`src/rtl/cam_ctrl_if.sv`:
```
// rtl/cam_ctrl_if.sv - upstream command/response port of the CAM host controller
interface cam_ctrl_if #(
    parameter int CAM_DW = 32,
    parameter int CAM_MW = 3,
    parameter int CAM_AW = 8
);
    logic              cmd_valid;
    logic              cmd_ready;
    logic [1:0]        cmd_op;
    logic [CAM_DW-1:0] cmd_data;
    logic [CAM_AW-1:0] cmd_addr;
    logic [CAM_MW-1:0] cmd_mask;
    logic [CAM_MW-1:0] cmd_strb;

    logic              rsp_valid;
    logic              rsp_ready;
    logic              rsp_hit;
    logic              rsp_err;
    logic [CAM_DW-1:0] rsp_data;
    logic [CAM_AW-1:0] rsp_addr;

    // master: lookup client issuing commands; slave: cam_ctrl
    modport master (
        output cmd_valid, cmd_op, cmd_data, cmd_addr, cmd_mask, cmd_strb, rsp_ready,
        input  cmd_ready, rsp_valid, rsp_hit, rsp_err, rsp_data, rsp_addr
    );

    modport slave (
        input  cmd_valid, cmd_op, cmd_data, cmd_addr, cmd_mask, cmd_strb, rsp_ready,
        output cmd_ready, rsp_valid, rsp_hit, rsp_err, rsp_data, rsp_addr
    );
endinterface

```
`src/rtl/cam_ctrl.sv`:
```
// rtl/cam_ctrl.sv - CAM host controller: write/mask/search sequencing with miss timeout
// Optional lookup statistics counters enabled by defining CAM_CTRL_STATS_EN.
module cam_ctrl #(
    parameter int CAM_DW  = 32,
    parameter int CAM_MW  = 3,
    parameter int CAM_AW  = 8,
    parameter int TIMEOUT = 16
) (
    input  logic              clk,
    input  logic              rst_n,
    cam_ctrl_if.slave         host,
    output logic [CAM_DW-1:0] data_in,
    output logic [CAM_AW-1:0] addr_in,
    output logic              input_valid,
    output logic [CAM_MW-1:0] mask_in,
    output logic [CAM_MW-1:0] mask_strb,
    output logic              mask_en,
    input  logic [CAM_DW-1:0] data_out,
    input  logic [CAM_AW-1:0] addr_out,
    input  logic              hit,
    output logic              data_valid,
    output logic [15:0]       stat_hits,
    output logic [15:0]       stat_misses
);

    localparam logic [2:0] ST_IDLE   = 3'd0;
    localparam logic [2:0] ST_WRITE  = 3'd1;
    localparam logic [2:0] ST_MASK   = 3'd2;
    localparam logic [2:0] ST_SEARCH = 3'd3;
    localparam logic [2:0] ST_CAPT   = 3'd4;
    localparam logic [2:0] ST_RESP   = 3'd5;

    localparam logic [1:0] OP_WRITE  = 2'b00;
    localparam logic [1:0] OP_MASK   = 2'b01;
    localparam logic [1:0] OP_LOOKUP = 2'b10;

    localparam logic [7:0] CNT_LAST  = 8'(TIMEOUT - 1);

    logic [2:0]        state_q, state_d;
    logic [7:0]        cnt_q, cnt_d;
    logic [CAM_DW-1:0] cmd_data_q, cmd_data_d;
    logic [CAM_AW-1:0] cmd_addr_q, cmd_addr_d;

    logic              cmd_ready_q, cmd_ready_d;
    logic              rsp_valid_q, rsp_valid_d;
    logic              rsp_hit_q, rsp_hit_d;
    logic              rsp_err_q, rsp_err_d;
    logic [CAM_DW-1:0] rsp_data_q, rsp_data_d;
    logic [CAM_AW-1:0] rsp_addr_q, rsp_addr_d;

    logic [CAM_DW-1:0] data_in_q, data_in_d;
    logic [CAM_AW-1:0] addr_in_q, addr_in_d;
    logic              input_valid_q, input_valid_d;
    logic [CAM_MW-1:0] mask_in_q, mask_in_d;
    logic [CAM_MW-1:0] mask_strb_q, mask_strb_d;
    logic              mask_en_q, mask_en_d;
    logic              data_valid_q, data_valid_d;

    logic              cmd_fire;
    logic              rsp_fire;

    assign cmd_fire = (state_q == ST_IDLE) && cmd_ready_q && host.cmd_valid;
    assign rsp_fire = (state_q == ST_RESP) && rsp_valid_q && host.rsp_ready;

    // Every output is a flop; each one is loaded on the transition into the
    // state where it must be visible, so the next-state decision drives it.
    always_comb begin
        state_d       = state_q;
        cnt_d         = cnt_q;
        cmd_data_d    = cmd_data_q;
        cmd_addr_d    = cmd_addr_q;
        cmd_ready_d   = cmd_ready_q;
        rsp_valid_d   = rsp_valid_q;
        rsp_hit_d     = rsp_hit_q;
        rsp_err_d     = rsp_err_q;
        rsp_data_d    = rsp_data_q;
        rsp_addr_d    = rsp_addr_q;
        data_in_d     = data_in_q;
        addr_in_d     = addr_in_q;
        input_valid_d = 1'b0;
        mask_in_d     = mask_in_q;
        mask_strb_d   = mask_strb_q;
        mask_en_d     = mask_en_q;
        data_valid_d  = 1'b0;

        case (state_q)
            ST_IDLE: begin
                cmd_ready_d = 1'b1;
                if (cmd_fire) begin
                    cmd_ready_d = 1'b0;
                    cmd_data_d  = host.cmd_data;
                    cmd_addr_d  = host.cmd_addr;
                    rsp_hit_d   = 1'b0;
                    rsp_err_d   = 1'b0;
                    rsp_data_d  = '0;
                    rsp_addr_d  = '0;
                    case (host.cmd_op)
                        OP_WRITE: begin
                            state_d       = ST_WRITE;
                            data_in_d     = host.cmd_data;
                            addr_in_d     = host.cmd_addr;
                            input_valid_d = 1'b1;
                        end
                        OP_MASK: begin
                            state_d     = ST_MASK;
                            mask_in_d   = host.cmd_mask;
                            mask_strb_d = host.cmd_strb;
                            mask_en_d   = |host.cmd_strb;
                        end
                        OP_LOOKUP: begin
                            state_d   = ST_SEARCH;
                            data_in_d = host.cmd_data;
                            cnt_d     = '0;
                        end
                        default: begin
                            state_d     = ST_RESP;
                            rsp_err_d   = 1'b1;
                            rsp_valid_d = 1'b1;
                        end
                    endcase
                end
            end
            ST_WRITE: begin
                state_d     = ST_RESP;
                rsp_valid_d = 1'b1;
                rsp_data_d  = cmd_data_q;
                rsp_addr_d  = cmd_addr_q;
            end
            ST_MASK: begin
                state_d     = ST_RESP;
                rsp_valid_d = 1'b1;
            end
            ST_SEARCH: begin
                // A hit on the last count cycle still beats the timeout.
                if (hit) begin
                    state_d      = ST_CAPT;
                    data_valid_d = 1'b1;
                end else if (cnt_q == CNT_LAST) begin
                    state_d     = ST_RESP;
                    rsp_valid_d = 1'b1;
                end else begin
                    cnt_d = cnt_q + 8'd1;
                end
            end
            ST_CAPT: begin
                state_d     = ST_RESP;
                rsp_valid_d = 1'b1;
                rsp_hit_d   = 1'b1;
                rsp_data_d  = data_out;
                rsp_addr_d  = addr_out;
            end
            ST_RESP: begin
                if (rsp_fire) begin
                    state_d     = ST_IDLE;
                    cmd_ready_d = 1'b1;
                    rsp_valid_d = 1'b0;
                    rsp_hit_d   = 1'b0;
                    rsp_err_d   = 1'b0;
                    rsp_data_d  = '0;
                    rsp_addr_d  = '0;
                end
            end
            default: begin
                state_d     = ST_IDLE;
                rsp_valid_d = 1'b0;
            end
        endcase
    end

    always_ff @(posedge clk or negedge rst_n) begin
        if (!rst_n) begin
            state_q       <= ST_IDLE;
            cnt_q         <= '0;
            cmd_data_q    <= '0;
            cmd_addr_q    <= '0;
            cmd_ready_q   <= 1'b0;
            rsp_valid_q   <= 1'b0;
            rsp_hit_q     <= 1'b0;
            rsp_err_q     <= 1'b0;
            rsp_data_q    <= '0;
            rsp_addr_q    <= '0;
            data_in_q     <= '0;
            addr_in_q     <= '0;
            input_valid_q <= 1'b0;
            mask_in_q     <= '0;
            mask_strb_q   <= '0;
            mask_en_q     <= 1'b0;
            data_valid_q  <= 1'b0;
        end else begin
            state_q       <= state_d;
            cnt_q         <= cnt_d;
            cmd_data_q    <= cmd_data_d;
            cmd_addr_q    <= cmd_addr_d;
            cmd_ready_q   <= cmd_ready_d;
            rsp_valid_q   <= rsp_valid_d;
            rsp_hit_q     <= rsp_hit_d;
            rsp_err_q     <= rsp_err_d;
            rsp_data_q    <= rsp_data_d;
            rsp_addr_q    <= rsp_addr_d;
            data_in_q     <= data_in_d;
            addr_in_q     <= addr_in_d;
            input_valid_q <= input_valid_d;
            mask_in_q     <= mask_in_d;
            mask_strb_q   <= mask_strb_d;
            mask_en_q     <= mask_en_d;
            data_valid_q  <= data_valid_d;
        end
    end

    assign host.cmd_ready = cmd_ready_q;
    assign host.rsp_valid = rsp_valid_q;
    assign host.rsp_hit   = rsp_hit_q;
    assign host.rsp_err   = rsp_err_q;
    assign host.rsp_data  = rsp_data_q;
    assign host.rsp_addr  = rsp_addr_q;

    assign data_in     = data_in_q;
    assign addr_in     = addr_in_q;
    assign input_valid = input_valid_q;
    assign mask_in     = mask_in_q;
    assign mask_strb   = mask_strb_q;
    assign mask_en     = mask_en_q;
    assign data_valid  = data_valid_q;

`ifdef CAM_CTRL_STATS_EN
    logic        lookup_q, lookup_d;
    logic [15:0] hits_q, hits_d;
    logic [15:0] misses_q, misses_d;

    // Counted when the lookup response is handed over, not when the CAM answers.
    always_comb begin
        lookup_d = lookup_q;
        hits_d   = hits_q;
        misses_d = misses_q;
        if (cmd_fire) begin
            lookup_d = (host.cmd_op == OP_LOOKUP);
        end
        if (rsp_fire && lookup_q) begin
            if (rsp_hit_q) begin
                hits_d = (hits_q != 16'hFFFF) ? hits_q + 16'd1 : hits_q;
            end else begin
                misses_d = (misses_q != 16'hFFFF) ? misses_q + 16'd1 : misses_q;
            end
        end
    end

    always_ff @(posedge clk or negedge rst_n) begin
        if (!rst_n) begin
            lookup_q <= 1'b0;
            hits_q   <= '0;
            misses_q <= '0;
        end else begin
            lookup_q <= lookup_d;
            hits_q   <= hits_d;
            misses_q <= misses_d;
        end
    end

    assign stat_hits   = hits_q;
    assign stat_misses = misses_q;
`else
    assign stat_hits   = '0;
    assign stat_misses = '0;
`endif

endmodule
```
`src/flat_wrapper.sv`:
```
// flat-port wrapper written by rule: the top's interface ports become plain ports
module cam_ctrl_flat 
#(
    parameter int CAM_DW  = 32,
    parameter int CAM_MW  = 3,
    parameter int CAM_AW  = 8,
    parameter int TIMEOUT = 16
)
  (clk, rst_n, data_in, addr_in, input_valid, mask_in, mask_strb, mask_en, data_out, addr_out, hit, data_valid, stat_hits, stat_misses, host_cmd_valid, host_cmd_op, host_cmd_data, host_cmd_addr, host_cmd_mask, host_cmd_strb, host_rsp_ready, host_cmd_ready, host_rsp_valid, host_rsp_hit, host_rsp_err, host_rsp_data, host_rsp_addr);
  cam_ctrl_if #(.CAM_DW(CAM_DW), .CAM_MW(CAM_MW), .CAM_AW(CAM_AW)) host_i ();
  input  logic clk;
  input  logic rst_n;
  output logic [CAM_DW-1:0] data_in;
  output logic [CAM_AW-1:0] addr_in;
  output logic input_valid;
  output logic [CAM_MW-1:0] mask_in;
  output logic [CAM_MW-1:0] mask_strb;
  output logic mask_en;
  input  logic [CAM_DW-1:0] data_out;
  input  logic [CAM_AW-1:0] addr_out;
  input  logic hit;
  output logic data_valid;
  output logic [15:0] stat_hits;
  output logic [15:0] stat_misses;
  input wire logic [$bits(host_i.cmd_valid)-1:0] host_cmd_valid;
  input wire logic [$bits(host_i.cmd_op)-1:0] host_cmd_op;
  input wire logic [$bits(host_i.cmd_data)-1:0] host_cmd_data;
  input wire logic [$bits(host_i.cmd_addr)-1:0] host_cmd_addr;
  input wire logic [$bits(host_i.cmd_mask)-1:0] host_cmd_mask;
  input wire logic [$bits(host_i.cmd_strb)-1:0] host_cmd_strb;
  input wire logic [$bits(host_i.rsp_ready)-1:0] host_rsp_ready;
  output wire logic [$bits(host_i.cmd_ready)-1:0] host_cmd_ready;
  output wire logic [$bits(host_i.rsp_valid)-1:0] host_rsp_valid;
  output wire logic [$bits(host_i.rsp_hit)-1:0] host_rsp_hit;
  output wire logic [$bits(host_i.rsp_err)-1:0] host_rsp_err;
  output wire logic [$bits(host_i.rsp_data)-1:0] host_rsp_data;
  output wire logic [$bits(host_i.rsp_addr)-1:0] host_rsp_addr;
  assign host_i.cmd_valid = host_cmd_valid;
  assign host_i.cmd_op = host_cmd_op;
  assign host_i.cmd_data = host_cmd_data;
  assign host_i.cmd_addr = host_cmd_addr;
  assign host_i.cmd_mask = host_cmd_mask;
  assign host_i.cmd_strb = host_cmd_strb;
  assign host_i.rsp_ready = host_rsp_ready;
  assign host_cmd_ready = host_i.cmd_ready;
  assign host_rsp_valid = host_i.rsp_valid;
  assign host_rsp_hit = host_i.rsp_hit;
  assign host_rsp_err = host_i.rsp_err;
  assign host_rsp_data = host_i.rsp_data;
  assign host_rsp_addr = host_i.rsp_addr;
  cam_ctrl #(.CAM_DW(CAM_DW), .CAM_MW(CAM_MW), .CAM_AW(CAM_AW), .TIMEOUT(TIMEOUT)) u_core (.clk(clk), .rst_n(rst_n), .host(host_i), .data_in(data_in), .addr_in(addr_in), .input_valid(input_valid), .mask_in(mask_in), .mask_strb(mask_strb), .mask_en(mask_en), .data_out(data_out), .addr_out(addr_out), .hit(hit), .data_valid(data_valid), .stat_hits(stat_hits), .stat_misses(stat_misses));
endmodule
```
`config.mk`:
```
export PLATFORM = asap7
export DESIGN_NAME = cam_ctrl_flat
export DESIGN_NICKNAME = d
export VERILOG_FILES = /design/src/rtl/cam_ctrl_if.sv /design/src/rtl/cam_ctrl.sv /design/src/flat_wrapper.sv
export SDC_FILE = /design/constraint.sdc
export NUM_CORES = 1
export LEC_CHECK = 0
export ABC_AREA = 1
export BUFFER_PORTS_ARGS = -buffer_cell BUFx2_ASAP7_75t_R
export CAP_MARGIN = 5
export CORE_UTILIZATION = 44
export CORNER = WC
export DETAILED_ROUTE_END_ITERATION = 10
export MAX_ROUTING_LAYER = M5
export PLACE_DENSITY_LB_ADDON = 0.05
export SLEW_MARGIN = 30
export SYNTH_ARGS = -nofsm -noshare
export SYNTH_HDL_FRONTEND = slang
export SYNTH_SLANG_ARGS = --single-unit
```
`constraint.sdc`:
```
# times in ps, capacitances in fF
create_clock -name clk -period 430 [get_ports clk]
set_input_delay 86 -clock clk [delete_from_list [all_inputs] [get_ports clk]]
set_output_delay 86 -clock clk [all_outputs]
set_load 2 [all_outputs]
```
==> run_results.csv, run 1 <==
group,metric,value,unit
drt,vias,7728,
grt,grt_pass1_vias,7526,
power_and_ir_drop,peakVddDrop,5224,uV
drt,wl_m2,888,um
worst_setup_path,crit_required,518,ps
layout,num-nets-final,1302,
synthesis,avgSynthCellArea,0.1458,um2
drt,finalWirelength,2.280,mm
timing,tightest_slew,141.9,ps
place,io_buffers,185,
grt,grt_pass1_wl,3.652,mm
place,gp_congestion,0.5781,
synthesis,synth-seq-cells,144,
floorplan,die_w,17.97,um
layout,num-fill-cells,1421,
layout,areaGrowthSynthToFinish,30.57,%
drt,drt_iter0_markers,161,
status,status,"finished, final reports clean",
power_and_ir_drop,cellLeakagePower,1347,nW
drt,routed_via_density,5.780,
synthesis,synth-compound-area-share,15.97,%
job,drv_cap,0,
synthesis,synth_xor_area_share,0.4286,%
cts,clkLatencyLatePin,125,ps
floorplan,initial_core_util,45.00,%
timing,setup_viol,0,
timing,fmax,2388,MHz
cts,cts_sinks,144,
grt,overflow,0,
floorplan,die_h,17.97,um
drt,m4WireLength,177,um
layout,drive_gt1_share,36.61,%
synthesis,synth_cells,770,
timing,grt_setup_unrepaired,"true",
place,hpwl,1.682,mm
cts,htree_levels,4,
worst_setup_path,timing.rr.end,"u_core.host.rsp_data[21]",
worst_setup_path,critPathLaunchType,"flop",
min_path,hold_path.class,"primary input to asynchronous set/reset pin",
worst_setup_path,cp-end-kind,"flop",
cts,clock-root-buffer,"BUFx4",
cts,clockBufferDepth,2,
layout,antenna_cells,0,
synthesis,synth_comb_area_leader,"simple AND/OR/NAND/NOR gates",
synthesis,syn_area,112.3,um2
drt,ant_nets,0,
grt,track_usage,11.39,%
floorplan,ios,218,
timing,drv_slew,0,
synthesis,synth-simple-area-share,23.35,%
drt,route.detailed.drc,0,
drt,route.detailed.wl_per_inst,1.705,um
power_and_ir_drop,p_per_area,12540,nW/um2
timing,skew,9.632,ps
layout,post-route-util,58.76,%
timing,fin_crit,418.8,ps
drt,routed-wl-m3,1.102,mm
synthesis,yosys_warnings,1,
cts,cts_made_buffers,17,
timing,report.final.hold_viol_count,0,
synthesis,yosysUniqueCellTypes,28,
worst_setup_path,rr_worst_depth,9,
worst_setup_path,cp.arrival,507,ps
floorplan,core,249.5,um2
drt,dr.pass1.iters,4,
power_and_ir_drop,fin_total_pwr,1.838,mW
cts,cts.clk_slew.worst_paths,25,ps
synthesis,yosysSeqAreaShare,48.62,%
grt,grt_max_degree,65,
floorplan,fp-row-count,58,
timing,maxSlewHeadroom,55.66,%
worst_setup_path,rrSetupSlack,11,ps
cts,cts_tree,"done",
worst_setup_path,rr_startpoint,"u_core.state_q[0]",
worst_setup_path,path_max_fanout,8,
timing,period_share,97.41,%
synthesis,synthAdderAreaFrac,0,%
floorplan,die_area,323.0,um2
worst_setup_path,criticalPathCategory,"flop to flop",
[cells by family (layout without fill, tap and decap cells)]
kind of cell	after synthesis	after routing
buf+inv	222	499
compound gates	165	165
simple gates	234	234
xor+xnor	3	3
flops	144	144
other cells	2	176
[cells in the mapped netlist]
library cell,n,area (um2)
INVx1,151,6.605
DFFASRHQNx1,144,54.59
NOR2x1,104,9.098
AO21x1,86,7.523
NAND2x2,85,12.39
BUFx2,51,3.718
AOI22x1,40,5.832
OAI21x1,25,2.916
NAND2x1,22,1.925
AOI21x1,10,1.166
NAND3x1,8,1.283
AND2x2,7,0.6124
BUFx3,5,0.4374
BUFx6f,5,0.7290
BUFx12f,4,1.050
INVx2,4,0.2333
AND3x1,3,0.2624
XOR2x2,3,0.4811
NOR3x1,2,0.3208
OA21x2,2,0.2041
OR3x1,2,0.1750
AO221x1,1,0.1458
BUFx4f,1,0.1166
INVx3,1,0.07290
NOR2x2,1,0.1458
OAI22x1,1,0.1458
TIEHIx1,1,0.04374
TIELOx1,1,0.04374
[what timing repair did]
item | 4_1_cts | 5_1_grt
setup buffers | 0 | 1
endpoints found under the hold margin | 165 | 0
endpoints found under the setup margin | 9 | 96
hold buffers | 88 | 0
[registers in the layout, indices dropped and copies added, names as in the netlist]
name / flops
u_core.host.rsp_valid: 1
u_core.data_in: 32
u_core.mask_strb: 3
u_core.state_q: 3
u_core.cnt_q: 8
u_core.host.rsp_hit: 1
u_core.cmd_addr_q: 8
u_core.data_valid: 1
u_core.host.rsp_data: 32
u_core.cmd_data_q: 32
u_core.mask_en: 1
u_core.host.rsp_err: 1
u_core.host.cmd_ready: 1
u_core.host.rsp_addr: 8
u_core.addr_in: 8
u_core.input_valid: 1
u_core.mask_in: 3
[critical path, stage by stage (launching register included)]
cell         delay, ps
DFFASRHQNx1        107
BUFx3               48
NOR3x1              24
NAND2x1             26
NAND2x2             27
INVx3               17
NAND2x2             37
BUFx6f              54
NAND2x2             21
NAND2x2             16
[metrics by stage]
step	TNS [ps]	instances	instance area, um2	hold WS (ps)	worst slack [ps]
after detailed placement	0	1217	134.6	83.59	1.166
after global routing	-22.14	1337	146.6	10.00	-2.756
after floorplan	0	944	119.9	57.75	5.244
final	0	1337	146.6	13.21	11.16
after CTS	0	1336	146.1	10.19	3.224
after global placement	0	1217	134.6	83.13	4.902
[power by group]
part / internal [mW] / switching [mW] / leakage [nW]
Clock: 0.149 / 0.127 / 91.5
Combinational: 0.417 / 0.550 / 920
Sequential: 0.512 / 0.0821 / 335
[layout by cell type, fill, tap and decap left out, types with 2 or more instances in the layout]
| master | Yosys | final |
|---|---|---|
| NOR3x1 | 2 | 2 |
| BUFx2 | 51 | 290 |
| OAI21x1 | 25 | 25 |
| BUFx3 | 5 | 4 |
| XOR2x2 | 3 | 3 |
| BUFx12f | 4 | 2 |
| INVx5 | 0 | 3 |
| AOI21x1 | 10 | 10 |
| BUFx10 | 0 | 17 |
| DFFASRHQNx1 | 144 | 144 |
| NAND3x1 | 8 | 8 |
| AO21x1 | 86 | 86 |
| BUFx5 | 0 | 5 |
| OR3x1 | 2 | 2 |
| BUFx6f | 5 | 12 |
| INVx3 | 1 | 6 |
| AND3x1 | 3 | 3 |
| NOR2x1 | 104 | 103 |
| NAND2x2 | 85 | 85 |
| INVx1 | 151 | 151 |
| TIEHIx1 | 1 | 144 |
| INVx2 | 4 | 4 |
| AOI22x1 | 40 | 40 |
| NAND2x1 | 22 | 22 |
| AND2x2 | 7 | 7 |
| INVx6 | 0 | 2 |
| OA21x2 | 2 | 2 |
| NOR2x2 | 1 | 2 |
| TIELOx1 | 1 | 32 |
[area by class of cell]
type,count,area [um2],area share [%]
inverter,156,6.911,4.715
clock buffer,20,3.689,2.516
tap,116,3.383,2.308
clock inverter,11,1.225,0.8355
sequential,144,54.59,37.24
timing repair buffer,312,24.41,16.65
multi-input combinational,402,44.69,30.49
tie,176,7.698,5.252
[metal layers]
metal  share of wire [%]  GRT usage [%]
M5                   4.9          3.147
M3                    48          17.35
M6                     0              -
M7                     0              -
M4                   7.8          2.766
M2                    39          19.72
[worst max-delay path by stage]
stage | start | to | cells past startpoint
CTS | u_core.state_q[1] | u_core.cmd_data_q[10] | 6
detailed placement | u_core.state_q[0] | u_core.host.rsp_data[23] | 9
global placement | u_core.state_q[0] | u_core.host.rsp_data[22] | 9
finish | u_core.state_q[0] | u_core.host.rsp_data[21] | 9
floorplan | u_core.state_q[1] | u_core.host.rsp_addr[0] | 10
global route | u_core.state_q[0] | u_core.host.rsp_data[20] | 9
Note: power is estimated with default switching activity, not from simulation.
==> run 2: changes to the inputs <==
--- a/config.mk
+++ b/config.mk
@@ -8,7 +8,9 @@
 export ABC_AREA = 1
 export BUFFER_PORTS_ARGS = -buffer_cell BUFx2_ASAP7_75t_R
 export CAP_MARGIN = 5
-export CORE_UTILIZATION = 44
+export CELL_PAD_IN_SITES_DETAIL_PLACEMENT = 1
+export CELL_PAD_IN_SITES_GLOBAL_PLACEMENT = 2
+export CORE_UTILIZATION = 32
 export CORNER = WC
 export DETAILED_ROUTE_END_ITERATION = 10
 export MAX_ROUTING_LAYER = M5
==> run 2 against run 1 <==
Effect of this change:
- setup slack lost 7.4 ps
- sequential cell count stayed put
- combinational power increased by 4%
- critical endpoint is now u_core.host.rsp_data[18]
==> run_results.csv, run 2 (synthesis gave the netlist of run 1 again) <==
group,metric,value,unit
status,status,"finished, final reports clean",
place,place_area,135.4,um2
cts,clock-root-buffer,"BUFx4",
worst_setup_path,crit_buf_inv,4,
timing,drv_slew,0,
worst_setup_path,criticalPathCategory,"flop to flop",
worst_setup_path,cp_cell_sequence,"BUFx3 -> NOR3x1 -> NAND2x1 -> NAND2x2 -> INVx3 -> NAND2x2 -> BUFx6f -> BUFx6f -> NAND2x2 -> NAND2x2",
drt,vias,7884,
cts,cts_tree,"done",
floorplan,fp-row-count,69,
cts,cts.clk_slew.worst_paths,22,ps
power_and_ir_drop,pwr-share-clk,15.9,%
floorplan,core,348.1,um2
timing,fmax,2346,MHz
power_and_ir_drop,p_per_area,12810,nW/um2
layout,areaGrowthSynthToFinish,32.70,%
timing,grt_setup_unrepaired,"true",
drt,drt_iter0_markers,140,
min_path,hold_path.class,"primary input to flop",
grt,grt_pass1_vias,7694,
power_and_ir_drop,p_sw,763.7,uW
worst_setup_path,critPathTopFamily,"simple AND/OR/NAND/NOR gates",
floorplan,initial_core_util,32.25,%
layout,layout_commonest_cell,"BUFx2",
power_and_ir_drop,comb_power_share,53.0,%
layout,final_cell_mix,"BUFx2 (307), INVx1 (151), DFFASRHQNx1 (144), TIEHIx1 (144), NOR2x1 (104)",
layout,antenna_cells,0,
timing,skew,7.482,ps
grt,overflow,0,
worst_setup_path,critPathSlowestCell,"DFFASRHQNx1",
drt,routed_via_density,5.725,
layout,design_area,149.0,um2
timing,report.final.hold_viol_count,0,
timing,fin_crit,426.3,ps
drt,finalWirelength,2.606,mm
place,gp_congestion,0.5841,
power_and_ir_drop,peakVddDrop,3558,uV
timing,tightest_slew,179.1,ps
worst_setup_path,path_max_fanout,7,
worst_setup_path,critPathLaunchType,"flop",
power_and_ir_drop,cellLeakagePower,1385,nW
worst_setup_path,cp-end-kind,"flop",
grt,grt_max_degree,65,
worst_setup_path,crit_required,522,ps
grt,track_usage,9.688,%
place,hpwl,1.930,mm
layout,num-nets-final,1321,
worst_setup_path,cp.arrival,518,ps
timing,setup_viol,0,
power_and_ir_drop,swShare,40.03,%
floorplan,die_area,429.7,um2
timing,holdWs,12.52,ps
cts,cts_made_buffers,17,
power_and_ir_drop,seqPwrFrac,31.1,%
cts,clockBufferDepth,2,
cts,htree_levels,4,
timing,maxSlewHeadroom,44.03,%
drt,route.detailed.wl_per_inst,1.893,um
power_and_ir_drop,internal-power,1.143,mW
place,io_buffers,185,
layout,multiInputGateArea,44.64,um2
floorplan,die_h,20.73,um
drt,ant_nets,0,
drt,route.detailed.drc,0,
timing,period_share,99.14,%
job,drv_cap,0,
worst_setup_path,path_common_cell,"NAND2x2",
cts,clkLatencyLatePin,126,ps
cts,cts_sinks,144,
layout,num-fill-cells,2315,
layout,seqCellArea,54.59,um2
drt,dr.pass1.iters,3,
floorplan,ios,218,
floorplan,die_w,20.73,um
layout,drive_gt1_share,37.53,%
grt,grt_pass1_wl,4.005,mm
worst_setup_path,cpPeakStageDelay,104,ps
==> run 2: cell count changes in the layout (fill, tap and decap cells not counted), moves of 2 or more <==
cell,delta
BUFx10,+4
BUFx3,+2
INVx6,-2
INVx3,-4
BUFx2,+17
INVx5,-3
==> run 2: area by class of cell <==
type / count / area share (%)
sequential: 144 / 36.64
multi-input combinational: 402 / 29.97
timing repair buffer: 331 / 17.40
tie: 176 / 5.167
inverter: 156 / 4.639
clock buffer: 28 / 3.376
tap: 138 / 2.701
clock inverter: 2 / 0.1077
==> run 2: per-stage QoR <==
stage | total power, mW | TNS, ps | cells | worst slack (ps) | utilization [%]
finish | 1.908 | 0 | 1377 | 3.707 | 42.80
global route | 1.994 | -241.7 | 1377 | -12.31 | 42.80
CTS | 1.880 | -101.0 | 1362 | -6.396 | 42.25
detailed placement | 1.562 | -13.33 | 1243 | -2.141 | 38.89
global placement | 1.558 | 0 | 1243 | 1.472 | 38.89
floorplan | 1.363 | 0 | 944 | 5.244 | -
==> run 2: worst min-delay path, delay by kind of cell <==
family / cells / cell delay (ps)
AO/OA/AOI/OAI: 2 / 42
buffers and inverters: 1 / 32
==> run 2: final timing paths <==
path	start	to	slack, ps	cells after the start
worst max-delay path	u_core.state_q[2]	u_core.host.rsp_data[18]	4	10
worst min-delay path	hit	u_core.state_q[0]	13	3
worst max register to register	u_core.state_q[2]	u_core.host.rsp_data[18]	4	10
worst min register to register	u_core.addr_in[2]	u_core.addr_in[2]	84	1
max in group asynchronous	rst_n	u_core.cmd_data_q[8]	264	4
min in group asynchronous	rst_n	u_core.cmd_data_q[30]	16	3
==> run 2: power groups by stage <==
stage | logic, mW | clock network, mW | registers (mW)
floorplan | 0.773 | 0 | 0.591
CTS | 0.974 | 0.310 | 0.596
detailed placement | 0.960 | 0 | 0.601
global placement | 0.957 | 0 | 0.602
finish | 1.01 | 0.303 | 0.594
global route | 1.07 | 0.321 | 0.603
==> run 2: what timing repair did <==
action,4_1_cts,5_1_grt
gates cloned,0,2
pin swaps,0,20
setup buffers,0,13
gates resized for setup,0,18
hold endpoints to repair,181,0
hold buffers,89,0
setup endpoints to repair,26,78
==> run 2: routing by layer <==
layer	wire, um	track usage (%)	vias to the layer above
M7	0	-	-
M6	0	-	0
M5	147	3.169	0
M4	159	2.553	155
M3	1228	14.38	326
M2	1070	16.51	4345
M1	-	-	3058
==> run 3: changes to the inputs <==
--- a/config.mk
+++ b/config.mk
@@ -10,6 +10,7 @@
 export CAP_MARGIN = 5
 export CELL_PAD_IN_SITES_DETAIL_PLACEMENT = 1
 export CELL_PAD_IN_SITES_GLOBAL_PLACEMENT = 2
+export CORE_ASPECT_RATIO = 1.1
 export CORE_UTILIZATION = 32
 export CORNER = WC
 export DETAILED_ROUTE_END_ITERATION = 10
==> run 3 against run 2 <==
Effect of this change:
- non-clock buffer count up 8
- clock-buffer cell count down 5
- cell area up 1.5%
- sequential share of layout area down 0.54 points
- clock skew up 1.9 ps
- final cell count up 1.2%
- critical path depth unchanged
- register-to-register slack better by 7 ps
==> run_results.csv, run 3 (synthesis gave the netlist of run 1 again) <==
group,metric,value,unit
power_and_ir_drop,swShare,40.51,%
layout,areaGrowthSynthToFinish,34.70,%
timing,tightest_slew,134.3,ps
cts,htree_levels,4,
worst_setup_path,rrSetupSlack,10,ps
worst_setup_path,crit_required,522,ps
grt,grt_pass1_vias,7854,
timing,fmax,2383,MHz
layout,layout_commonest_cell,"BUFx2",
worst_setup_path,criticalPathCategory,"flop to flop",
floorplan,core,346.4,um2
worst_setup_path,path_common_cell,"NAND2x2",
worst_setup_path,rr_startpoint,"u_core.state_q[1]",
timing,fin_setup_tns,0,ps
grt,overflow,0,
power_and_ir_drop,pwr-share-clk,15.8,%
worst_setup_path,cp-end-kind,"flop",
floorplan,initial_core_util,32.41,%
worst_setup_path,path_max_fanout,7,
floorplan,die_h,21.64,um
drt,ant_nets,0,
cts,clockBufferDepth,2,
layout,post-route-util,43.65,%
timing,report.final.hold_viol_count,0,
power_and_ir_drop,peakVddDrop,3061,uV
drt,routed_via_density,5.573,
drt,dr.pass1.iters,3,
worst_setup_path,rr_worst_depth,10,
power_and_ir_drop,seqPwrFrac,30.9,%
timing,setup_viol,0,
power_and_ir_drop,cellLeakagePower,1454,nW
power_and_ir_drop,p_sw,783.0,uW
worst_setup_path,cpPeakStageDelay,118,ps
drt,vias,7763,
cts,cts_sinks,144,
layout,final_cell_mix,"BUFx2 (307), INVx1 (151), DFFASRHQNx1 (144), TIEHIx1 (144), NOR2x1 (103)",
place,io_buffers,185,
grt,track_usage,9.928,%
power_and_ir_drop,comb_power_share,53.3,%
floorplan,ios,218,
floorplan,fp-row-count,72,
timing,maxSlewHeadroom,58.04,%
layout,layoutNonFillerInstCount,1393,
status,status,"finished, final reports clean",
timing,skew,9.409,ps
worst_setup_path,critPathLaunchType,"flop",
place,gp_congestion,0.5619,
min_path,hold_path.class,"primary input to flop",
timing,grt_setup_unrepaired,"true",
floorplan,die_area,429.8,um2
drt,route.detailed.wl_per_inst,1.887,um
timing,fin_crit,419.6,ps
grt,grt_max_degree,44,
drt,route.detailed.drc,0,
worst_setup_path,crit_buf_inv,4,
worst_setup_path,worstSetupEndpoint,"u_core.host.rsp_data[27]",
place,dp.cells,1260,
drt,finalWirelength,2.628,mm
worst_setup_path,cp.depth,10,
worst_setup_path,critPathSlowestCell,"DFFASRHQNx1",
layout,drive_gt1_share,38.19,%
grt,grt_pass1_wl,4.077,mm
worst_setup_path,critPathTopFamily,"simple AND/OR/NAND/NOR gates",
power_and_ir_drop,fin_total_pwr,1.933,mW
drt,drt_iter0_markers,142,
timing,period_share,97.57,%
power_and_ir_drop,p_per_area,12780,nW/um2
cts,clkLatencyLatePin,126,ps
place,hpwl,2.022,mm
cts,cts_tree,"done",
worst_setup_path,timing.rr.end,"u_core.host.rsp_data[27]",
floorplan,die_w,19.86,um
power_and_ir_drop,internal-power,1.148,mW
cts,cts_made_buffers,17,
cts,clock-root-buffer,"BUFx4",
cts,cts.clk_slew.worst_paths,25,ps
worst_setup_path,crit_start,"u_core.state_q[1]",
layout,antenna_cells,0,
timing,drv_slew,0,
worst_setup_path,cp.arrival,511,ps
layout,num-nets-final,1329,
worst_setup_path,cp_cell_sequence,"INVx1 -> NOR3x1 -> NAND2x1 -> NAND2x2 -> INVx3 -> NAND2x2 -> BUFx12f -> BUFx12f -> NAND2x2 -> NAND2x2",
job,drv_cap,0,
[run 3: worst register-to-register path, stage delays in order (launching register included)]
cell,delay [ps]
DFFASRHQNx1,118
INVx1,32
NOR3x1,22
NAND2x1,26
NAND2x2,27
INVx3,16
NAND2x2,26
BUFx12f,37
BUFx12f,41
NAND2x2,25
NAND2x2,15
[run 3: what timing repair did]
action	in CTS	in global routing
hold endpoints to repair	176	0
setup buffers	0	10
endpoints found under the setup margin	37	97
pin swaps	0	5
resized for setup	3	25
hold buffers	89	0
cloned	0	2
[run 3: worst min path at each step]
stage / from / end / slack [ps] / cells after the start
2_1_floorplan: rst_n / u_core.addr_in[0] / 58 / 0
3_3_place_gp: u_core.addr_in[7] / u_core.addr_in[7] / 85 / 1
3_5_place_dp: u_core.addr_in[7] / u_core.addr_in[7] / 84 / 1
4_1_cts: hit / u_core.state_q[0] / 8 / 3
5_1_grt: host_cmd_addr[5] / u_core.addr_in[5] / 7 / 4
6_report: host_cmd_addr[5] / u_core.addr_in[5] / 15 / 4
[run 3: cell type report]
type                       count  area [um2]
multi-input combinational    402       44.76
clock buffer                  23       4.461
timing repair buffer         339       27.59
tap                          144       4.199
inverter                     156       6.911
tie                          176       7.698
fill                        2352       195.2
clock inverter                 9       1.021
sequential                   144       54.59
[run 3: through the flow]
step	hold slack [ps]	setup slack (ps)	area, um2
after floorplan	57.75	5.244	119.9
after global placement	85.16	0.06159	136.7
after detailed placement	84.28	-5.893	136.7
after CTS	7.752	-4.820	148.9
after global routing	6.852	-5.749	151.2
final	15.15	10.44	151.2
[run 3: layer usage]
metal	track usage [%]	part of all wire, %	wire [um]	vias to the layer above
M7	-	0	0	-
M6	-	0	0	0
M5	2.674	4.9	129	0
M4	2.314	6.6	173	132
M3	15.33	48	1269	309
M2	17.00	40	1056	4246
M1	-	-	-	3076
[run 3: power groups by stage]
stage	clock [mW]	sequential [mW]	combinational, mW
after floorplan	0	0.591	0.773
after global placement	0	0.604	0.968
after detailed placement	0	0.605	0.972
after CTS	0.313	0.599	0.990
after global routing	0.323	0.607	1.09
final	0.305	0.597	1.03
